$ cat src/rtl/asp_host_mem_wr_arb.sv
`default_nettype none
// ============================================================================
//  Module      : asp_host_mem_wr_arb
//  Description : Host-memory write-channel arbiter. Forwards ASP DMA write
//                bursts to the PIM write sink, injects single-beat interrupt
//                writes (round-robin, maskable) at burst boundaries, and
//                sequences write-fence + magic-number beat pairs.
//  Revision    : 1.0 - initial release
// ============================================================================
module asp_host_mem_wr_arb #(
  parameter int NUM_IRQ     = 4,
  parameter int IRQ_EN      = 1,
  parameter int ADDR_W      = 48,
  parameter int DATA_W      = 512,
  parameter int BURST_W     = 7,
  parameter int USER_W      = 8,
  parameter int UFLAG_IRQ   = 0,
  parameter int UFLAG_FENCE = 1
) (
  input  logic                  clk,
  input  logic                  reset_n,
  input  logic [NUM_IRQ-1:0]    asp_irq,
  input  logic [NUM_IRQ-1:0]    irq_mask,
  input  logic                  wr_fence_flag,
  input  logic                  src_wr_write,
  input  logic [ADDR_W-1:0]     src_wr_address,
  input  logic [BURST_W-1:0]    src_wr_burstcount,
  input  logic [DATA_W-1:0]     src_wr_writedata,
  input  logic [DATA_W/8-1:0]   src_wr_byteenable,
  output logic                  src_wr_waitrequest,
  output logic                  host_wr_write,
  output logic [ADDR_W-1:0]     host_wr_address,
  output logic [BURST_W-1:0]    host_wr_burstcount,
  output logic [DATA_W-1:0]     host_wr_writedata,
  output logic [DATA_W/8-1:0]   host_wr_byteenable,
  output logic [USER_W-1:0]     host_wr_user,
  input  logic                  host_wr_waitrequest,
  output logic [NUM_IRQ-1:0]    irq_pending,
  output logic                  irq_dropped
);

  localparam int IRQ_ID_W = (NUM_IRQ > 1) ? $clog2(NUM_IRQ) : 1;
  localparam int PTR_W    = IRQ_ID_W + 1;

  localparam logic [2:0] S_IDLE  = 3'd0;
  localparam logic [2:0] S_IRQ   = 3'd1;
  localparam logic [2:0] S_FENCE = 3'd2;
  localparam logic [2:0] S_MAGIC = 3'd3;
  localparam logic [2:0] S_BURST = 3'd4;

  // FSM and burst tracking
  logic [2:0]          r_state;
  logic [2:0]          w_state_nxt;
  logic [BURST_W-1:0]  r_rem;
  logic [BURST_W-1:0]  w_rem_nxt;
  logic [IRQ_ID_W-1:0] r_irq_id;

  // Interrupt bookkeeping
  logic [NUM_IRQ-1:0]  r_pending;
  logic [NUM_IRQ-1:0]  r_irq_d;
  logic                r_dropped;
  logic [IRQ_ID_W-1:0] r_rr_ptr;
  logic [NUM_IRQ-1:0]  w_set;
  logic [NUM_IRQ-1:0]  w_clr;
  logic [NUM_IRQ-1:0]  w_elig;
  logic                w_found;
  logic [IRQ_ID_W-1:0] w_sel_id;
  logic [PTR_W-1:0]    w_rr_idx;
  logic [IRQ_ID_W-1:0] w_rr_nxt;

  // Beat presented to the sink before reset gating
  logic                w_write;
  logic                w_src_wait;
  logic [ADDR_W-1:0]   w_addr;
  logic [BURST_W-1:0]  w_bcnt;
  logic [DATA_W-1:0]   w_data;
  logic [DATA_W/8-1:0] w_be;
  logic [USER_W-1:0]   w_user;
  logic                w_acc;
  logic                w_irq_acc;

  assign w_acc     = w_write & ~host_wr_waitrequest;
  assign w_irq_acc = (r_state == S_IRQ) & w_acc;
  assign w_set     = asp_irq & ~r_irq_d;
  assign w_elig    = r_pending & ~irq_mask;
  assign w_rr_nxt  = (r_irq_id == IRQ_ID_W'(NUM_IRQ - 1)) ? '0 : r_irq_id + IRQ_ID_W'(1);

  // Round-robin pick: first eligible line at or above the pointer, wrapping
  always_comb begin
    w_found  = 1'b0;
    w_sel_id = '0;
    w_rr_idx = '0;
    for (int k = 0; k < NUM_IRQ; k++) begin
      w_rr_idx = {1'b0, r_rr_ptr} + PTR_W'(k);
      if (w_rr_idx >= PTR_W'(NUM_IRQ)) begin
        w_rr_idx = w_rr_idx - PTR_W'(NUM_IRQ);
      end
      if (!w_found && w_elig[w_rr_idx[IRQ_ID_W-1:0]]) begin
        w_found  = 1'b1;
        w_sel_id = w_rr_idx[IRQ_ID_W-1:0];
      end
    end
  end

  // One-hot clear of the line whose interrupt beat is being accepted
  always_comb begin
    w_clr = '0;
    for (int i = 0; i < NUM_IRQ; i++) begin
      w_clr[i] = w_irq_acc && (r_irq_id == IRQ_ID_W'(i));
    end
  end

  // Pending flags, edge detect, drop pulse and round-robin pointer
  always_ff @(posedge clk or negedge reset_n) begin
    if (!reset_n) begin
      r_irq_d   <= '0;
      r_pending <= '0;
      r_dropped <= 1'b0;
      r_rr_ptr  <= '0;
    end else if (IRQ_EN == 0) begin
      r_irq_d   <= '0;
      r_pending <= '0;
      r_dropped <= 1'b0;
      r_rr_ptr  <= '0;
    end else begin
      r_irq_d   <= asp_irq;
      // A new edge wins over a same-cycle clear so no request is lost
      r_pending <= (r_pending & ~w_clr) | w_set;
      r_dropped <= |(w_set & r_pending);
      if (w_irq_acc) begin
        r_rr_ptr <= w_rr_nxt;
      end
    end
  end

  // State register, remaining-beat counter and latched interrupt id
  always_ff @(posedge clk or negedge reset_n) begin
    if (!reset_n) begin
      r_state  <= S_IDLE;
      r_rem    <= '0;
      r_irq_id <= '0;
    end else begin
      r_state <= w_state_nxt;
      r_rem   <= w_rem_nxt;
      if ((r_state == S_IDLE) && w_found) begin
        r_irq_id <= w_sel_id;
      end
    end
  end

  // Next-state: IDLE decisions not accepted this cycle move into a holding state
  always_comb begin
    w_state_nxt = r_state;
    w_rem_nxt   = r_rem;
    case (r_state)
      S_IDLE: begin
        if (w_found) begin
          w_state_nxt = S_IRQ;
        end else if (src_wr_write && wr_fence_flag) begin
          w_state_nxt = w_acc ? S_MAGIC : S_FENCE;
        end else if (src_wr_write) begin
          if (!w_acc) begin
            w_state_nxt = S_BURST;
            w_rem_nxt   = src_wr_burstcount;
          end else if (src_wr_burstcount != BURST_W'(1)) begin
            w_state_nxt = S_BURST;
            w_rem_nxt   = src_wr_burstcount - BURST_W'(1);
          end
        end
      end
      S_IRQ: begin
        if (w_acc) begin
          w_state_nxt = S_IDLE;
        end
      end
      S_FENCE: begin
        if (w_acc) begin
          w_state_nxt = S_MAGIC;
        end
      end
      S_MAGIC: begin
        if (w_acc) begin
          if (src_wr_burstcount == BURST_W'(1)) begin
            w_state_nxt = S_IDLE;
          end else begin
            w_state_nxt = S_BURST;
            w_rem_nxt   = src_wr_burstcount - BURST_W'(1);
          end
        end
      end
      S_BURST: begin
        if (w_acc) begin
          w_rem_nxt = r_rem - BURST_W'(1);
          if (r_rem == BURST_W'(1)) begin
            w_state_nxt = S_IDLE;
          end
        end
      end
      default: begin
        w_state_nxt = S_IDLE;
        w_rem_nxt   = '0;
      end
    endcase
  end

  // Output decode: source fields by default, overridden for IRQ and fence beats
  always_comb begin
    w_write    = src_wr_write;
    w_src_wait = host_wr_waitrequest;
    w_addr     = src_wr_address;
    w_bcnt     = src_wr_burstcount;
    w_data     = src_wr_writedata;
    w_be       = src_wr_byteenable;
    w_user     = '0;
    case (r_state)
      S_IDLE: begin
        if (w_found) begin
          w_write    = 1'b0;
          w_src_wait = 1'b1;
        end else if (src_wr_write && wr_fence_flag) begin
          // Fence copy of the beat; the source keeps it for the magic write
          w_user[UFLAG_FENCE] = 1'b1;
          w_src_wait          = 1'b1;
        end
      end
      S_IRQ: begin
        w_write           = 1'b1;
        w_src_wait        = 1'b1;
        w_addr            = ADDR_W'(r_irq_id);
        w_bcnt            = BURST_W'(1);
        w_data            = '0;
        w_be              = '1;
        w_user[UFLAG_IRQ] = 1'b1;
      end
      S_FENCE: begin
        w_write             = 1'b1;
        w_src_wait          = 1'b1;
        w_user[UFLAG_FENCE] = 1'b1;
      end
      S_MAGIC, S_BURST: begin
        w_write = src_wr_write;
      end
      default: begin
        w_write    = 1'b0;
        w_src_wait = 1'b1;
      end
    endcase
  end

  // Reset also forces the sink idle and the source stalled
  assign host_wr_write      = w_write & reset_n;
  assign src_wr_waitrequest = w_src_wait | ~reset_n;
  assign host_wr_user       = reset_n ? w_user : '0;
  assign host_wr_address    = w_addr;
  assign host_wr_burstcount = w_bcnt;
  assign host_wr_writedata  = w_data;
  assign host_wr_byteenable = w_be;
  assign irq_pending        = r_pending;
  assign irq_dropped        = r_dropped;

  // A start-of-burst beat must never carry a zero burst count
  a_no_zero_burst: assert property (@(posedge clk) disable iff (!reset_n)
    (src_wr_write && ((r_state == S_IDLE) || (r_state == S_MAGIC))) |-> (src_wr_burstcount != '0));

endmodule
`default_nettype wire
$ cat config.mk
export PLATFORM = asap7
export DESIGN_NAME = asp_host_mem_wr_arb
export DESIGN_NICKNAME = d
export VERILOG_FILES = /design/src/rtl/asp_host_mem_wr_arb.sv
export SDC_FILE = /design/constraint.sdc
export NUM_CORES = 1
export LEC_CHECK = 0
export ABC_AREA = 1
export BUFFER_PORTS_ARGS = -buffer_cell BUFx2_ASAP7_75t_R
export CAP_MARGIN = 10
export CELL_PAD_IN_SITES_DETAIL_PLACEMENT = 0
export CELL_PAD_IN_SITES_GLOBAL_PLACEMENT = 1
export CORE_AREA = 0.8 0.8 43 43.2
export CORNER = BC
export DETAILED_ROUTE_END_ITERATION = 8
export DIE_AREA = 0 0 43.8 44
export PLACE_DENSITY_LB_ADDON = 0.1
export RECOVER_POWER = 100
export REMOVE_ABC_BUFFERS = 1
export SLEW_MARGIN = 20
export SYNTH_ARGS = -nofsm -noshare
export SYNTH_HDL_FRONTEND = slang
export SYNTH_SLANG_ARGS = --single-unit
$ cat constraint.sdc
# times in ps, capacitances in fF
create_clock -name clk -period 530 [get_ports clk]
set_clock_uncertainty 15 [all_clocks]
set_input_delay 53 -clock clk [delete_from_list [all_inputs] [get_ports clk]]
set_output_delay 53 -clock clk [all_outputs]
set_load 1 [all_outputs]
==> results of run 1 <==
## per-stage QoR
stage                     setup WS, ps  utilization (%)
final                             82.7             10.8
after global routing              63.8             10.8
after CTS                          155             10.8
after detailed placement           196             10.8
after global placement             196             10.8
after floorplan                   -596                -
## registers in the layout, indices dropped and copies added, names as in the netlist
signal	count
r_irq_d	4
irq_dropped	1
irq_pending	4
r_rem	7
r_state	3
r_rr_ptr	2
r_irq_id	2
## cell families after synthesis
| group | synth area share [%] |
|---|---|
| compound gates | 15.9 |
| xor+xnor | 1.04 |
| buf+inv | 9.02 |
| flops | 9.47 |
| other cells | 0.0950 |
| simple gates | 64.5 |
## metal layers
metal	vias to the layer above	track usage (%)
M7	-	0.339
M6	4	0.00643
M5	4	10.0
M4	860	6.29
M3	1583	17.8
M2	7257	13.0
M1	5382	-
## cell type report
class,instances,area share (%)
Sequential cell,23,4.51
Clock buffer,4,0.392
Tap cell,393,5.93
Timing Repair Buffer,1294,48.9
Multi-Input combinational cell,811,38.6
Tie cell,29,0.656
Inverter,37,0.973
## cells in the mapped netlist, types with 2 or more instances
master and instances:
NOR3x1 2, AO221x1 2, AO21x1 80, OA21x2 5, AOI21x1 17, XOR2x2 5
NOR2x1 32, AND3x1 15, INVx2 4, OR4x1 2, NAND2x1 19, NOR2x2 4
DFFASRHQNx1 23, OAI21x1 33, INVx1 30, AO22x1 3, AND2x2 568, NAND2x2 13
BUFx2 83, OAI22x1 2
## worst reg2reg max path, stage by stage (launching register included)
cell	delay, ps
DFFASRHQNx1	61
INVx4	10
BUFx2	80
NOR2x1	45
NOR2x1	24
NAND2x1	21
OAI21x1	23
AOI21x1	17
NAND2x1	56
NAND2x2	16
OAI21x1	8
## power breakdown
part | switching (mW) | internal [mW] | leakage [nW]
clock network | 0.0244 | 0.0385 | 0.685
logic | 1.23 | 1.18 | 129
registers | 0.0358 | 0.0921 | 2.67
## worst paths after layout
kind,slack [ps],to,startpoint,depth (start not counted)
worst max-delay path,83,host_wr_writedata[186],r_state[0],6
worst min-delay path,3,r_irq_d[1],asp_irq[1],1
worst max register to register,142,r_rem[0],r_state[0],10
worst min register to register,30,irq_pending[2],r_irq_d[2],1
max in group asynchronous,460,r_irq_id[1],reset_n,1
min in group asynchronous,14,r_rem[2],reset_n,1
==> results.md, run 1 <==
- Worst Tran Pin Value: 203 ps
- Run status: finished clean
- Post-Syn Area: 92.1 um^2
- Cell Count, Final, Fillers Out: 2591
- Die Footprint: 1930 um^2
- Setup TNS: 0 ps
- CTS tree: built
- Die extent in y: 44 um
- Hold-fix buffers, CTS: 0
- Hold WS: around 3.5 ps
- Area growth syn-to-layout: 110%
- Critical Path RT: between 400 and 500 ps
- Number of max-cap violations: 0
- Fin. Hold Viols: 0
- Overflow after GRT: 0
- Yosys warning count: 1
- Clock buffer count from CTS: 3
- NumNets Final: 2843
- Buffers on Ports: 1283
- Buf+Inv Stages, Crit Path: 4
- Final period util: 84.4%
- Largest net degree at the start of global routing: 91
- DR DRC count: 0
- Clk buf depth: 2
- Most frequent cells in the layout: BUFx2, AND2x2, AO21x1
- Startpoint Class: register
- Cell area after layout: 193 um^2
- DR iter-0 viols: 97
- Asr flop ratio synth: 100%
- Fillers: 7594
- CP top delay family: buffers and inverters
- Wire per inst: 6.16 um
- Pleak: ~130 nW
- Total track usage: approximately a tenth
- # H-tree levels: 1
- Hold WC Path Type: in -> reg
- Worst path max stage delay: 61 ps
- Worst vdd ir: approximately 4.4 mV
- Max Slew Vio Count: 0
- DP Area: ~190 um^2
- Top FF cell, synth: DFFASRHQNx1
- Initial core utilization: 5.15%
- Clock Sinks: 23
- Ant. Diodes: 0
- DRT antenna net count: 0
- Worst-path clk slew: between 10 and 15 ps
- Minimum clock period: 447 ps
- Setup violators final: 0
- CTS root buf: BUFx8
- CTS resizes: 0
- FP Rows: approximately 160
- DR vias: 15100
- Max_slew headroom: 36.7%
- Critical path endpoint category: output pin
- Setup Buffers After CTS: 0
- Crit path kind: reg -> out
- Drt first pass iters: 4
- Total chip power: 2.61 mW
- Seq. cell area: slightly below 9 um^2
- Syn avg cell area: about 0.096 um^2
- Most common cell after layout, fill and taps aside: BUFx2
- WL M3: between 6000 and 7000 um
- First-pass GRT wire length: 18800 um
- Multi-input logic area: 74.6 um^2
- Data arrival, critical path: 379 ps
- Post-synthesis cell type count: 36
- Share of layout cells above drive strength 1: 86.4%
- Crit Path Max Fanout: 90
- Synth Register Bits: 23
- Crit-path cells: INVx4 > AND3x1 > INVx3 > BUFx6f > AND2x2 > BUFx2
- RSZ-0062 raised after global routing: no
- Synth top area cells: AND2x2, DFFASRHQNx1, AO21x1, BUFx2, OAI21x1
- GPL Wtd Cong: 0.663
- Ports: between 1000 and 1500
- M2 Wirelength: a little over 4000 um
- Sequential-to-total area share from yosys stat: a little under a tenth
- Worst skew pair latency: 36 ps
- Post-DP HPWL: 15200 um
- Vias in the first global route: ~15000
- Yosys top cell area share: 54.0%
- Routed wl M4: 2170 um
- Routed wire length: between 15000 and 20000 um
- CP max-delay cell: DFFASRHQNx1
- DP Cell Count: about 2600
- Max layer used: M7
- Synth area leader: AND2x2
- Vias per std cell: 5.82
- P per Cell Area: roughly 13000 nW/um^2
- Mapped Cells: 958
- Die W: 43.8 um
- Core Footprint: 1790 um^2
- FMAX: between 2000 and 2500 MHz
(Power assumes the default switching activity.)
==> run 2: changes to the inputs <==
==> constraint.sdc (replaced) <==
# times in ps, capacitances in fF
create_clock -name clk -period 450 [get_ports clk]
set_clock_uncertainty 15 [all_clocks]
set_input_delay 45 -clock clk [delete_from_list [all_inputs] [get_ports clk]]
set_output_delay 45 -clock clk [all_outputs]
set_load 1 [all_outputs]
==> run 2 against run 1 <==
Register-to-register slack got worse by 91 ps. Routed wire length rose by 2.9%. Clock-buffer cell count stayed put. Via count up 2.4%. Global-route usage rose by 0.26 points. Flip-flop and latch count did not move. Sequential share of layout area hardly changed. Combinational power rose by 18%. Critical path depth increased by 1. Critical path type unchanged.
==> results.md, run 2 (synthesis results as in run 1) <==
- Run status: finished clean
- CTS tree: built
- Cell mode on critical path: BUFx2
- # H-tree levels: 1
- First-pass GRT wire length: 19300 um
- Fin. Hold Viols: 0
- Setup Buffers After CTS: 0
- Pre-CTS setup slack: between 100 and 150 ps
- Routed wl M4: slightly above 2000 um
- Reg with most FFs: r_rem
- Critical path endpoint category: output pin
- Buffers on Ports: 1283
- RSZ-0062 raised after global routing: no
- Routed wire length: about 16000 um
- M2 Wirelength: 4600 um
- Total chip power: 3.07 mW
- Max Slew Vio Count: 0
- Most common cell after layout, fill and taps aside: BUFx2
- GPL Wtd Cong: 0.859
- DRT antenna net count: 0
- DP Cell Count: roughly 2600
- Hold WS: 4.01 ps
- CTS root buf: BUFx8
- FP Rows: 157
- NumNets Final: between 2000 and 3000
- Data arrival, critical path: 355 ps
- Clk buf depth: 2
- DR DRC count: 0
- Most frequent cells in the layout: BUFx2, AND2x2, AO21x1
- Hold WC Path Type: in -> async
- Area growth syn-to-layout: 110%
- CTS resizes: 0
- Fillers: roughly 7700
- Worst skew pair latency: about 37 ps
- Clock Sinks: 23
- Number of max-cap violations: 0
- Max FFs per register: 7
- DR vias: between 15000 and 20000
- Setup ws final: 35.5 ps
- Vias per std cell: 5.95
- Overflow after GRT: 0
- Setup violators final: 0
- Cell Count, Final, Fillers Out: 2595
- Die W: 43.8 um
- Worst-path clk slew: 15 ps
- Max_slew headroom: 31.9%
- DR iter-0 viols: approximately 160
- Core Footprint: 1790 um^2
- Crit-path cells: INVx4 > AND3x4 > INVx3 > BUFx2 > BUFx2 > AND2x2 > BUFx2
- Vias in the first global route: 15100
- Initial core utilization: 5.15%
- Final period util: 92.1%
- Crit Path Max Fanout: 49
- Crit path kind: reg -> out
- Worst path max stage delay: 61 ps
- Drt first pass iters: 4
- WL M3: just under 7000 um
- Startpoint Class: register
- FMAX: between 2000 and 2500 MHz
- Worst vdd ir: between 3 and 4 mV
- Die Footprint: 1930 um^2
- Largest net degree at the start of global routing: 107
- Ports: 1290
- Share of layout cells above drive strength 1: just under 90%
- P per Cell Area: 15900 nW/um^2
- Minimum clock period: 415 ps
- Critical Path RT: 390 ps
- Pleak: 133 nW
- Post-DP HPWL: between 15000 and 20000 um
- Ant. Diodes: 0
- Die extent in y: 44 um
- CP max-delay cell: DFFASRHQNx1
- Wire per inst: 6.32 um
- Worst Tran Pin Value: 218 ps
- Total track usage: 9.72%
- Clock buffer count from CTS: 3
- Hold-fix buffers, CTS: 4
-- run 2: area by class of cell --
type	instances	area [um^2]	area share, %
Tap cell	393	11.5	5.92
Multi-Input combinational cell	811	74.7	38.6
Clock buffer	4	0.758	0.392
Tie cell	29	1.27	0.655
Timing Repair Buffer	1298	94.8	49.0
Sequential cell	23	8.72	4.50
Inverter	37	1.88	0.972
-- run 2: metal layers --
layer  track usage (%)  part of all wire (%)  up-vias
M1                   -                     -     5390
M2                14.7                    28     7617
M3                18.0                    41     1584
M4                5.85                    12      857
M5                10.1                    18        0
M6                   0                     0        0
M7                   0                     0        -
-- run 2: path summary, 6_finish.rpt --
| check | startpoint | to | slack [ps] | cells after the start |
|---|---|---|---|---|
| worst max-delay path | r_state[0] | host_wr_writedata[73] | 35 | 7 |
| worst min-delay path | reset_n | r_rem[0] | 4 | 1 |
| worst max register to register | r_state[0] | r_rem[0] | 51 | 10 |
| worst min register to register | r_irq_d[0] | irq_pending[0] | 29 | 1 |
| max in group asynchronous | reset_n | r_rr_ptr[0] | 389 | 1 |
| min in group clk | asp_irq[3] | r_irq_d[3] | 8 | 2 |
-- run 2: report_power, final --
group | total (mW) | leakage (nW) | switching (mW) | internal [mW]
clock network | 0.0743 | 0.685 | 0.0291 | 0.0453
logic | 2.85 | 129 | 1.43 | 1.41
registers | 0.151 | 2.67 | 0.0424 | 0.108
-- run 2: per-stage QoR --
step | setup TNS [ps] | instance area (um^2) | utilization (%)
2_1_floorplan | -367985 | 86.8 | -
3_3_place_gp | 0 | 193 | 10.8
3_5_place_dp | 0 | 193 | 10.8
4_1_cts | 0 | 194 | 10.9
5_1_grt | 0 | 194 | 10.8
6_report | 0 | 194 | 10.8
-- run 2: critical path: cells and delay by family (launching register included) --
family | cells | cell delay, ps
buf+inv | 5 | 149
flops | 1 | 61
simple gates | 2 | 65
==> run 3: changes to the inputs <==
--- a/config.mk
+++ b/config.mk
@@ -8,13 +8,10 @@
 export ABC_AREA = 1
 export BUFFER_PORTS_ARGS = -buffer_cell BUFx2_ASAP7_75t_R
 export CAP_MARGIN = 10
-export CELL_PAD_IN_SITES_DETAIL_PLACEMENT = 0
-export CELL_PAD_IN_SITES_GLOBAL_PLACEMENT = 1
-export CORE_AREA = 0.8 0.8 43 43.2
+export CORE_AREA = 0.8 0.8 43.5 43.7
 export CORNER = BC
 export DETAILED_ROUTE_END_ITERATION = 8
-export DIE_AREA = 0 0 43.8 44
-export PLACE_DENSITY_LB_ADDON = 0.1
+export DIE_AREA = 0 0 44.3 44.5
 export RECOVER_POWER = 100
 export REMOVE_ABC_BUFFERS = 1
 export SLEW_MARGIN = 20
==> run 3 against run 2 <==
Combinational power decreased by 4%. Worst hold slack got worse by 3.0 ps. Power decreased by 2.8%. Critical endpoint is now host_wr_address[28].
==> results.md, run 3 (synthesis results as in run 1) <==
- Run status: finished clean
- P per Cell Area: about 15000 nW/um^2
- Post-DP HPWL: 16500 um
- Critical path endpoint category: output pin
- Setup TNS: 0 ps
- Area growth syn-to-layout: 111%
- Crit path kind: reg -> out
- Reg with most FFs: r_rem
- Clock buffer count from CTS: 3
- Largest net degree at the start of global routing: 73
- Clock Sinks: 23
- Wire per inst: about 6.5 um
- Max_slew headroom: 35.0%
- Die Footprint: 1970 um^2
- Share of layout cells above drive strength 1: 86.5%
- RSZ-0062 raised after global routing: no
- Worst path max stage delay: 71 ps
- Hold WC Path Type: in -> reg
- Critical Path RT: approximately 390 ps
- Crit. Startpoint: r_state[0]
- Worst skew pair latency: ~30 ps
- Core Footprint: 1820 um^2
- First-pass GRT wire length: roughly 20000 um
- Reg2reg setup slack: 67 ps
- Crit Path Max Fanout: 53
- Fin. Hold Viols: 0
- Ports: 1290
- Die W: around 44 um
- # H-tree levels: 1
- Hold WS: a little over 1 ps
- R2r startpoint: r_state[0]
- Drt first pass iters: 4
- Most common cell after layout, fill and taps aside: BUFx2
- Ant. Diodes: 0
- Final period util: 90.0%
- Cell mode on critical path: BUFx2
- Crit-path cells: INVx4 > AND3x4 > INVx3 > BUFx2 > AND2x2 > BUFx2
- DR vias: 15300
- DRT antenna net count: 0
- DP Area: 194 um^2
- Critical Path End: host_wr_address[28]
- Cells on worst reg2reg path: 11
- Minimum clock period: 405 ps
- CP max-delay cell: BUFx2
- Vias per std cell: 5.87
- CTS root buf: BUFx16f
- Data arrival, critical path: roughly 350 ps
- Cell area after layout: 195 um^2
- Setup violators final: 0
- Worst Tran Pin Value: 208 ps
- Buf+Inv Stages, Crit Path: 4
- Vias in the first global route: approximately 15000
- Clk buf depth: 2
- Initial core utilization: 5.06%
- Max Slew Vio Count: 0
- Hold-fix buffers, CTS: 0
- Worst vdd ir: 4.96 mV
- Max FFs per register: 7
- NumNets Final: between 2000 and 3000
- Routed wire length: 17000 um
- Startpoint Class: register
- Buffers on Ports: 1283
- Pleak: ~130 nW
- Total track usage: 9.89%
- Setup ws final: 45.0 ps
- Pre-CTS setup slack: 116 ps
- GPL Wtd Cong: about 0.62
- DR DRC count: 0
- RR Endpoint: r_rem[0]
- Setup Buffers After CTS: 0
- CTS resizes: 0
- Worst-path clk slew: 10 ps
- FP Rows: 158
- Crit. path cell count: 6
- FMAX: approximately 2500 MHz
- CTS tree: built
- CP top delay family: buffers and inverters
- Most frequent cells in the layout: BUFx2, AND2x2, AO21x1
- Number of max-cap violations: 0
- Overflow after GRT: 0
- DR iter-0 viols: 174
- Die extent in y: around 45 um
- Total chip power: 2.99 mW
## run 3: worst min-delay path by stage
stage / start / slack [ps] / end / depth (start not counted)
global route: asp_irq[2] / 2 / r_irq_d[2] / 1
finish: asp_irq[2] / 1 / r_irq_d[2] / 1
global placement: r_irq_d[2] / 29 / irq_pending[2] / 1
detailed placement: r_irq_d[3] / 30 / irq_pending[3] / 1
floorplan: reset_n / 13 / irq_dropped / 0
CTS: asp_irq[3] / 2 / r_irq_d[3] / 1
## run 3: metal layers
layer,routed length [um],track usage (%)
M2,4740,15.1
M3,6240,16.0
M4,3450,10.3
M5,2560,8.63
M6,18,0.104
M7,0,0
## run 3: cell type report
type / instances / area [um^2]
fill: 7467 / 1630
timing repair buffer: 1306 / 95.4
multi-input combinational: 811 / 74.6
tap: 396 / 11.5
sequential: 23 / 8.72
inverter: 37 / 1.88
tie: 29 / 1.27
clock buffer: 4 / 1.20
## run 3: stage by stage
| stage | instances | util (%) |
|---|---|---|
| finish | 2606 | 10.7 |
| global route | 2606 | 10.7 |
| CTS | 2606 | 10.7 |
| detailed placement | 2602 | 10.7 |
| global placement | 2602 | 10.7 |
| floorplan | 900 | - |
## run 3: power by group
part | internal, mW | switching, mW
Sequential | 0.109 | 0.0416
Clock | 0.0758 | 0.0327
Combinational | 1.38 | 1.34
## run 3: worst register-to-register path, stage delays in order, from the launching register on
cell and delay [ps]:
DFFASRHQNx1 59, INVx4 11, BUFx2 70, NOR2x1 46, NOR2x1 24, NAND2x1 19
INVx2 10, AOI21x1 15, NAND3x1 27, NAND2x1 48, NAND2x2 22, OAI21x1 10
